`src/rtl/ycr_arb_pkg.sv`:
```
// rtl/ycr_arb_pkg.sv - shared constants and types for the arbiter request mux
package ycr_arb_pkg;

    localparam int N_REQ = 4;

    localparam logic [2:0] GNT_NONE = 3'b111;

    localparam logic [1:0] RESP_IDLE = 2'b00;
    localparam logic [1:0] RESP_OK   = 2'b01;
    localparam logic [1:0] RESP_ERR  = 2'b10;

    localparam logic [1:0] WIDTH_BYTE = 2'b00;
    localparam logic [1:0] WIDTH_HALF = 2'b01;
    localparam logic [1:0] WIDTH_WORD = 2'b10;

    typedef enum logic {
        S_IDLE,
        S_WAIT_RESP
    } state_e;

endpackage

```
`src/rtl/ycr_req_sel.sv`:
```
// rtl/ycr_req_sel.sv - combinational grant-indexed request field mux
module ycr_req_sel
    import ycr_arb_pkg::*;
#(
    parameter int AW = 32,
    parameter int DW = 32
) (
    input  logic [2:0]          arb_gnt,
    input  logic [N_REQ-1:0]    core_req,
    input  logic [N_REQ-1:0]    core_cmd,
    input  logic [2*N_REQ-1:0]  core_width,
    input  logic [N_REQ*AW-1:0] core_addr,
    input  logic [N_REQ*DW-1:0] core_wdata,
    output logic                sel_req,
    output logic                sel_cmd,
    output logic [1:0]          sel_width,
    output logic [AW-1:0]       sel_addr,
    output logic [DW-1:0]       sel_wdata
);

    logic       gnt_vld;
    logic [1:0] idx;

    assign gnt_vld = (arb_gnt != GNT_NONE) && !arb_gnt[2];
    assign idx     = arb_gnt[1:0];

    always_comb begin
        sel_req   = 1'b0;
        sel_cmd   = 1'b0;
        sel_width = '0;
        sel_addr  = '0;
        sel_wdata = '0;
        if (gnt_vld) begin
            sel_req   = core_req[idx];
            sel_cmd   = core_cmd[idx];
            sel_width = core_width[{idx, 1'b0} +: 2];
            sel_addr  = core_addr[int'(idx) * AW +: AW];
            sel_wdata = core_wdata[int'(idx) * DW +: DW];
        end
    end

endmodule

```
`src/rtl/ycr_arb_req_mux.sv`:
```
// rtl/ycr_arb_req_mux.sv - forwards granted request to memory and routes the response back
module ycr_arb_req_mux
    import ycr_arb_pkg::*;
#(
    parameter int               AW      = 32,
    parameter int               DW      = 32,
    parameter int               TMO_W   = 8,
    parameter logic [TMO_W-1:0] TMO_CYC = 8'd200
) (
    input  logic                clk,
    input  logic                rstn,
    input  logic [2:0]          arb_gnt,
    output logic                arb_req_ack,
    output logic                arb_lack,
    input  logic [N_REQ-1:0]    core_req,
    input  logic [N_REQ-1:0]    core_cmd,
    input  logic [2*N_REQ-1:0]  core_width,
    input  logic [N_REQ*AW-1:0] core_addr,
    input  logic [N_REQ*DW-1:0] core_wdata,
    output logic [N_REQ-1:0]    core_req_ack,
    output logic [DW-1:0]       core_rdata,
    output logic [2*N_REQ-1:0]  core_resp,
    output logic                mem_req,
    input  logic                mem_req_ack,
    output logic                mem_cmd,
    output logic [1:0]          mem_width,
    output logic [AW-1:0]       mem_addr,
    output logic [DW-1:0]       mem_wdata,
    input  logic [DW-1:0]       mem_rdata,
    input  logic [1:0]          mem_resp
);

    localparam logic [TMO_W-1:0] TMO_LAST = TMO_CYC - 1'b1;

    state_e               state_q, state_d;
    logic [1:0]           resp_id_q, resp_id_d;
    logic [TMO_W-1:0]     cnt_q, cnt_d;
    logic [DW-1:0]        rdata_q, rdata_d;
    logic [2*N_REQ-1:0]   resp_q, resp_d;

    logic                 sel_req;
    logic                 sel_cmd;
    logic [1:0]           sel_width;
    logic [AW-1:0]        sel_addr;
    logic [DW-1:0]        sel_wdata;

    ycr_req_sel #(
        .AW (AW),
        .DW (DW)
    ) u_req_sel (
        .arb_gnt    (arb_gnt),
        .core_req   (core_req),
        .core_cmd   (core_cmd),
        .core_width (core_width),
        .core_addr  (core_addr),
        .core_wdata (core_wdata),
        .sel_req    (sel_req),
        .sel_cmd    (sel_cmd),
        .sel_width  (sel_width),
        .sel_addr   (sel_addr),
        .sel_wdata  (sel_wdata)
    );

    always_comb begin
        state_d      = state_q;
        resp_id_d    = resp_id_q;
        cnt_d        = cnt_q;
        rdata_d      = '0;
        resp_d       = '0;
        mem_req      = 1'b0;
        mem_cmd      = 1'b0;
        mem_width    = '0;
        mem_addr     = '0;
        mem_wdata    = '0;
        arb_req_ack  = 1'b0;
        arb_lack     = 1'b0;
        core_req_ack = '0;

        case (state_q)
            S_IDLE: begin
                // rstn gating keeps the combinational request path quiet during reset
                if (rstn) begin
                    mem_req   = sel_req;
                    mem_cmd   = sel_cmd;
                    mem_width = sel_width;
                    mem_addr  = sel_addr;
                    mem_wdata = sel_wdata;
                    if (sel_req && mem_req_ack) begin
                        arb_req_ack               = 1'b1;
                        core_req_ack[arb_gnt[1:0]] = 1'b1;
                        resp_id_d                 = arb_gnt[1:0];
                        cnt_d                     = '0;
                        state_d                   = S_WAIT_RESP;
                    end
                end
            end
            S_WAIT_RESP: begin
                cnt_d = cnt_q + 1'b1;
                if (mem_resp != RESP_IDLE) begin
                    arb_lack                     = 1'b1;
                    rdata_d                      = mem_rdata;
                    resp_d[{resp_id_q, 1'b0} +: 2] = (mem_resp == RESP_OK) ? RESP_OK : RESP_ERR;
                    state_d                      = S_IDLE;
                end else if (cnt_q == TMO_LAST) begin
                    arb_lack                     = 1'b1;
                    resp_d[{resp_id_q, 1'b0} +: 2] = RESP_ERR;
                    state_d                      = S_IDLE;
                end
            end
            default: state_d = S_IDLE;
        endcase
    end

    always_ff @(posedge clk or negedge rstn) begin
        if (!rstn) begin
            state_q   <= S_IDLE;
            resp_id_q <= '0;
            cnt_q     <= '0;
            rdata_q   <= '0;
            resp_q    <= '0;
        end else begin
            state_q   <= state_d;
            resp_id_q <= resp_id_d;
            cnt_q     <= cnt_d;
            rdata_q   <= rdata_d;
            resp_q    <= resp_d;
        end
    end

    assign core_rdata = rdata_q;
    assign core_resp  = resp_q;

endmodule

```
`config.mk`:
```
export PLATFORM = ihp-sg13g2
export DESIGN_NAME = ycr_arb_req_mux
export DESIGN_NICKNAME = d
export VERILOG_FILES = /design/src/rtl/ycr_arb_pkg.sv /design/src/rtl/ycr_req_sel.sv /design/src/rtl/ycr_arb_req_mux.sv
export SDC_FILE = /design/constraint.sdc
export NUM_CORES = 1
export LEC_CHECK = 0
export BUFFER_PORTS_ARGS = -buffer_cell sg13g2_buf_2
export CORE_MARGIN = 20
export CORE_UTILIZATION = 40
export DETAILED_ROUTE_END_ITERATION = 8
export PLACE_DENSITY = 0.8
export SYNTH_ARGS = -nofsm -noshare
export SYNTH_HDL_FRONTEND = slang
export SYNTH_HIERARCHICAL = 1
export SYNTH_SLANG_ARGS = --single-unit
```
`constraint.sdc`:
```
create_clock -name clk -period 3.2 [get_ports clk]
set_clock_uncertainty 0.2 [all_clocks]
set_input_delay 0.16 -clock clk [delete_from_list [all_inputs] [get_ports clk]]
set_output_delay 0.16 -clock clk [all_outputs]
set_load 0.05 [all_outputs]
```
==> results of run 1 <==
[area by class of cell]
type,instances,area (um2)
Multi-Input combinational cell,299,4844
Timing Repair Buffer,515,4812
Fill cell,942,6817
Sequential cell,51,2498
Clock inverter,5,27.22
Clock buffer,9,212.3
Inverter,10,58.06
[per-stage QoR]
| step | hold slack (ns) | setup slack [ns] |
|---|---|---|
| detailed placement | 0.1105 | 1.173 |
| global route | 0.004992 | 1.092 |
| CTS | 0.003539 | 1.170 |
| global placement | 0.1068 | 1.215 |
| finish | 0.01020 | 1.159 |
| floorplan | 0.04654 | 1.480 |
[repair_timing]
item                      in CTS  in global routing
resized for setup              0                  0
setup buffers                  0                  0
hold endpoints to repair      36                  0
hold buffers                  33                  0
[state kept, by name, summed over array words and instances, names as in the netlist]
| signal | flops |
|---|---|
| core_resp | 8 |
| cnt_q | 8 |
| core_rdata | 32 |
| state_q | 1 |
| resp_id_q | 2 |
[worst max-delay path: stages]
cell and delay, ns:
buf_2 0.12, buf_2 0.19, buf_1 0.27, buf_1 0.32
mux4_1 0.30, nor2b_2 0.10, and2_1 0.09, buf_2 0.14
[layer usage]
metal / vias to the layer above / part of all wire / GRT usage
Metal5: - / 0.011 / 0.005786
Metal1: 2497 / - / -
Metal2: 2372 / 0.48 / 0.3195
Metal3: 186 / 0.46 / 0.2228
Metal4: 12 / 0.049 / 0.01500
[worst max path at each step]
stage,endpoint,slack [ns],depth (start not counted)
after floorplan,core_req_ack[0],1.48,7
after global placement,mem_addr[10],1.22,8
after detailed placement,mem_addr[24],1.17,8
after CTS,mem_addr[24],1.17,8
after global routing,mem_addr[24],1.09,8
final,mem_addr[24],1.16,8
[power by group through the flow]
stage                     combinational (mW)  sequential, mW  clock, mW
final                                  0.612           0.940      0.365
after global routing                   0.642           0.943      0.396
after CTS                              0.606           0.940      0.371
after detailed placement               0.580           0.949          0
after global placement                 0.568           0.947          0
after floorplan                        0.360           0.959          0
[cell usage in the layout (no fill, tap or decap), drive strengths merged]
cell type and n:
or2 2, or4 1, dfrbpq 51, nand2 5
and3 1, and2 102, or3 1, a21oi 9
nand2b 3, nand4 3, a21o 1, nand3 8
inv 15, o21ai 4, nor2 5, xnor2 3
mux2 6, nor2b 70, nor3 7, dlygate4sd3 33
mux4 68, buf 491
[cell families after synthesis]
logic type,share of synthesized area
AOI/OAI and AO/OA,0.01620
xor gates and xnor gates,0.005401
DFF,0.3099
buffers and inverters,0.08933
muxes,0.3348
and+or+nand+nor,0.2444
==> qor.txt, run 1 <==
vias -> 5067
wire length on Metal3 -> 15.99 mm
utilization after layout -> 0.6462
leading cell types by total area after synthesis -> mux4_1 32%, dfrbpq_1 31%, and2_1 11%, nor2b_1 5.5%, buf_8 4.1%
overall power -> 1.916 mW
Starting DRT DRC Count -> 406
Clock Path Buffers -> 2
share of the synthesized area in the top cell type -> 0.3213
Net Count, Synth -> 708
proportion of power drawn by the clock network -> 0.190
number of clock sinks seen by CTS -> 51
Reg clk slew, reported paths -> 0.03 ns
top flip-flop cell by instance count after synthesis -> dfrbpq_1
layout overhead on the synthesized area -> 54.43%
maximum resistive drop on vdd -> 0.001832 V
wire length of the first global-routing pass -> 48.18 mm
dominant cell type by area after synthesis -> mux4_1
clock tree root buffer cell -> buf_8
Post-Syn Area -> 0.008063 mm2
total number of placement rows -> 36
fmax -> 490.0 MHz
Routed Antenna Nets -> 0
category of the worst setup path launch point -> input pin
Worst Path Class, Setup -> input pin to primary output
peak fanout along the critical path -> 7
final non-filler cell total -> 889
post-route minimum period -> 2.041 ns
outcome -> finished, final reports clean
endpoints failing hold -> 0
area of the core -> 0.01927 mm2
Worst-Margin Slew -> 0.3975 ns
Sw Pwr -> 0.4532 mW
Power per Cell Area -> 153.9 mW/mm2
Combinational Power Share -> 0.319
GPL Wtd Cong -> 0.7391
DRC errors left -> 0
max-slew headroom at the worst pin -> 0.8415
area of the die -> 0.03312 mm2
synthesized area per cell -> 20.36 um2
total grt overflow -> 0
pin count of the biggest net entering global routing -> 9
Worst EP arrival -> 1.68 ns
TritonCTS clock tree -> done
dominant cell by count in the synthesized netlist -> and2_1
Design Area, Final -> 0.01245 mm2
setup slack of the worst register-to-register path -> 1.89 ns
number of synthesized register bits -> 51
input/output buffers -> 425
final-report setup violation count -> 0
post-place instance area -> 0.01167 mm2
vias in the first global route -> 5419
initial standard-cell utilization of the core -> 0.4185
count of warnings emitted by yosys -> 4
commonest cells in the synthesized netlist -> 102 x and2_1, 68 x mux4_1, 51 x dfrbpq_1, 49 x nor2b_1, 21 x nor2b_2
Reg power frac -> 0.491
TritonCTS Buffers -> 9
Pleak -> 535.8 nW
Die H -> 182.0 um
synth unique cells -> 29
gate count after technology mapping -> 396
number of pins exceeding their max-slew limit in the final report -> 0
Overall Global Routing Usage -> 0.1378
number of antenna violations at the first check in global routing -> 0
pins over their fanout limit -> 0
layout cell share with drive strength beyond 1 -> 0.5186
I/O pin count -> 426
part of the cycle the worst path needs -> 0.6378
number of detailed-routing iterations run before antenna repair -> 5
latest clock arrival within the worst-skew pair -> 0.17 ns
required time of the critical path -> 2.84 ns
reg2reg end -> cnt_q[5]
start of the worst register-to-register path -> state_q
number of inserted diodes -> 0
number of violations of the max-capacitance limit -> 0
routed length per instance -> 39.34 um
launching element of the worst setup path -> arb_gnt[0]
depth of the worst register-to-register path -> 5
nets@finish -> 1198
type of the most critical hold path -> input pin to asynchronous set/reset pin
switching part of the total power -> 0.2365
sequential share of the synthesized area -> 0.3099
post-detailed-route via-to-cell ratio -> 5.700
placed wire-length estimate -> 30.32 mm
total Metal4 wirelength after detailed routing -> 1.724 mm
Setup TNS Final -> 0 ns
total internal power -> 1.463 mW
# Taps -> 0
Die X-Extent -> 182.0 um
number of cells in the design after placement -> 842
total routed wirelength -> 34.97 mm
WL Metal2 -> 16.87 mm
unrepaired setup endpoints after global routing -> no
number of H-tree branching levels -> 3
Worst Setup End Kind -> primary output
(Power assumes the default switching activity.)
==> inputs of run 2 (changes only) <==
==> constraint.sdc (replaced) <==
create_clock -name clk -period 1.9 [get_ports clk]
set_clock_uncertainty 0.2 [all_clocks]
set_input_delay 0.095 -clock clk [delete_from_list [all_inputs] [get_ports clk]]
set_output_delay 0.095 -clock clk [all_outputs]
set_load 0.05 [all_outputs]
==> qor.txt, run 2 (synthesis results as in run 1) <==
Worst EP arrival -> 1.43 ns
depth of the worst register-to-register path -> 5
max-slew headroom at the worst pin -> 0.8839
leading cell type in the layout, fill and taps excluded -> buf_2
final non-filler cell total -> 894
post-place instance area -> 0.01179 mm2
WL Metal2 -> 17.23 mm
number of cells in the design after placement -> 844
cell family with the largest share of critical-path delay -> buffers and inverters
TritonCTS clock tree -> done
number of flip-flops under the largest register name -> 32
Storage cell area -> 0.002498 mm2
post-route minimum period -> 1.726 ns
input/output buffers -> 425
type of the most critical hold path -> input pin to register
layout cell share with drive strength beyond 1 -> 0.5324
Reg clk slew, reported paths -> 0.03 ns
reg2reg end -> core_rdata[0]
Routed Antenna Nets -> 0
fmax -> 579.5 MHz
setup slack of the worst register-to-register path -> 0.69 ns
TritonCTS Buffers -> 9
maximum resistive drop on vdd -> 0.002889 V
Die X-Extent -> 182.0 um
hold path startpoint -> mem_req_ack
post-detailed-route via-to-cell ratio -> 5.635
number of cells on the worst hold path -> 4
number of pins exceeding their max-slew limit in the final report -> 0
Setup TNS Final -> 0 ns
Worst Path Buf+Inv -> 5
I/O pin count -> 426
DRC errors left -> 0
biggest cell delay along the critical path -> 0.36 ns
area of the die -> 0.03312 mm2
total routed wirelength -> 34.85 mm
pins over their fanout limit -> 0
number of clock sinks seen by CTS -> 51
area of the multi-input gates -> 0.004844 mm2
required time of the critical path -> 1.60 ns
number of antenna violations at the first check in global routing -> 0
wire length on Metal3 -> 16.06 mm
layout overhead on the synthesized area -> 56.48%
Die H -> 182.0 um
start of the worst register-to-register path -> state_q
Worst Path Class, Setup -> input pin to primary output
vias in the first global route -> 5317
clock tree root buffer cell -> buf_8
initial standard-cell utilization of the core -> 0.4185
peak fanout along the critical path -> 8
Pleak -> 531.7 nW
outcome -> finished, final reports clean
Worst-Margin Slew -> 0.2911 ns
number of violations of the max-capacitance limit -> 0
placed wire-length estimate -> 29.73 mm
routed length per instance -> 38.98 um
GPL Wtd Cong -> 0.7321
Power per Cell Area -> 257.3 mW/mm2
number of H-tree branching levels -> 3
fill cell instance count of the final layout -> 933
vias -> 5038
PostCTS Resize Cnt -> 0
pin count of the biggest net entering global routing -> 9
Clock Path Buffers -> 2
Worst Setup End Kind -> primary output
worst hold path endpoint -> cnt_q[0]
wire length of the first global-routing pass -> 47.90 mm
total number of placement rows -> 36
nets@finish -> 1203
area of the core -> 0.01927 mm2
top sig layer -> Metal5
unrepaired setup endpoints after global routing -> no
launching element of the worst setup path -> rstn
total grt overflow -> 0
category of the worst setup path launch point -> input pin
Design Area, Final -> 0.01262 mm2
Post-Place Worst Slack -> 0.3647 ns
total Metal4 wirelength after detailed routing -> 1.440 mm
latest clock arrival within the worst-skew pair -> 0.17 ns
number of inserted diodes -> 0
post-layout worst setup margin -> 0.1743 ns
worst-path cell with the longest stage delay -> dlygate4sd3_1
ordered cell list for the critical path -> dlygate4sd3_1 > buf_2 > nor2b_2 > buf_1 > buf_1 > and2_1 > buf_2
Overall Global Routing Usage -> 0.1371
final-report setup violation count -> 0
Starting DRT DRC Count -> 349
number of detailed-routing iterations run before antenna repair -> 4
part of the cycle the worst path needs -> 0.9083
commonest cells after routing, fill and taps aside -> 435 x buf_2, 102 x and2_1, 68 x mux4_1
# Taps -> 0
endpoints failing hold -> 0
## run 2: cell types whose count changed in the layout (fill, tap and decap cells not counted), sizes merged
| cell | delta |
|---|---|
| dlygate4sd3 | +3 |
| buf | +2 |
## run 2: timing repair
item,in CTS,in global routing
hold buffers,36,0
hold endpoints to repair,41,0
setup buffers,0,0
## run 2: how the worst max path moves through the flow
stage                                 end  slack, ns  cells past startpoint
after floorplan           core_req_ack[0]       0.31                      7
after global routing         mem_addr[17]       0.02                      7
after CTS                    mem_addr[19]       0.16                      7
after detailed placement    mem_wdata[25]       0.36                      7
final                        mem_addr[19]       0.17                      7
after global placement      mem_wdata[23]       0.39                      7
## run 2: stage by stage
stage                     hold WS, ns    util  total power [mW]
final                         0.08068  0.6548             3.247
after global routing           0.1085  0.6548             3.355
after CTS                     0.07712  0.6548             3.240
after detailed placement      0.04696  0.6119             2.582
after global placement        0.04532  0.6119             2.562
after floorplan              -0.01846       -             2.221
## run 2: cell type report
class	instances	share of cell area
clock inverter	5	0.002157
multi-input combinational	299	0.3840
clock buffer	9	0.01682
timing repair buffer	520	0.3945
inverter	10	0.004602
sequential	51	0.1980
## run 2: power by group
part | internal [mW] | switching (mW)
combinational | 0.578 | 0.464
sequential | 1.54 | 0.0419
clock | 0.357 | 0.265
total | 2.48 | 0.771
## run 2: worst reg2reg max path, stage delays in order (launching register included)
cell and delay (ns):
dfrbpq_1 0.21, inv_2 0.05, nor2_2 0.12, buf_1 0.20
buf_1 0.18, and2_1 0.12
## run 2: layer usage
layer,vias up,GRT usage
Metal1,2508,-
Metal2,2343,0.3314
Metal3,183,0.2238
Metal4,4,0.003784
Metal5,-,0.001789
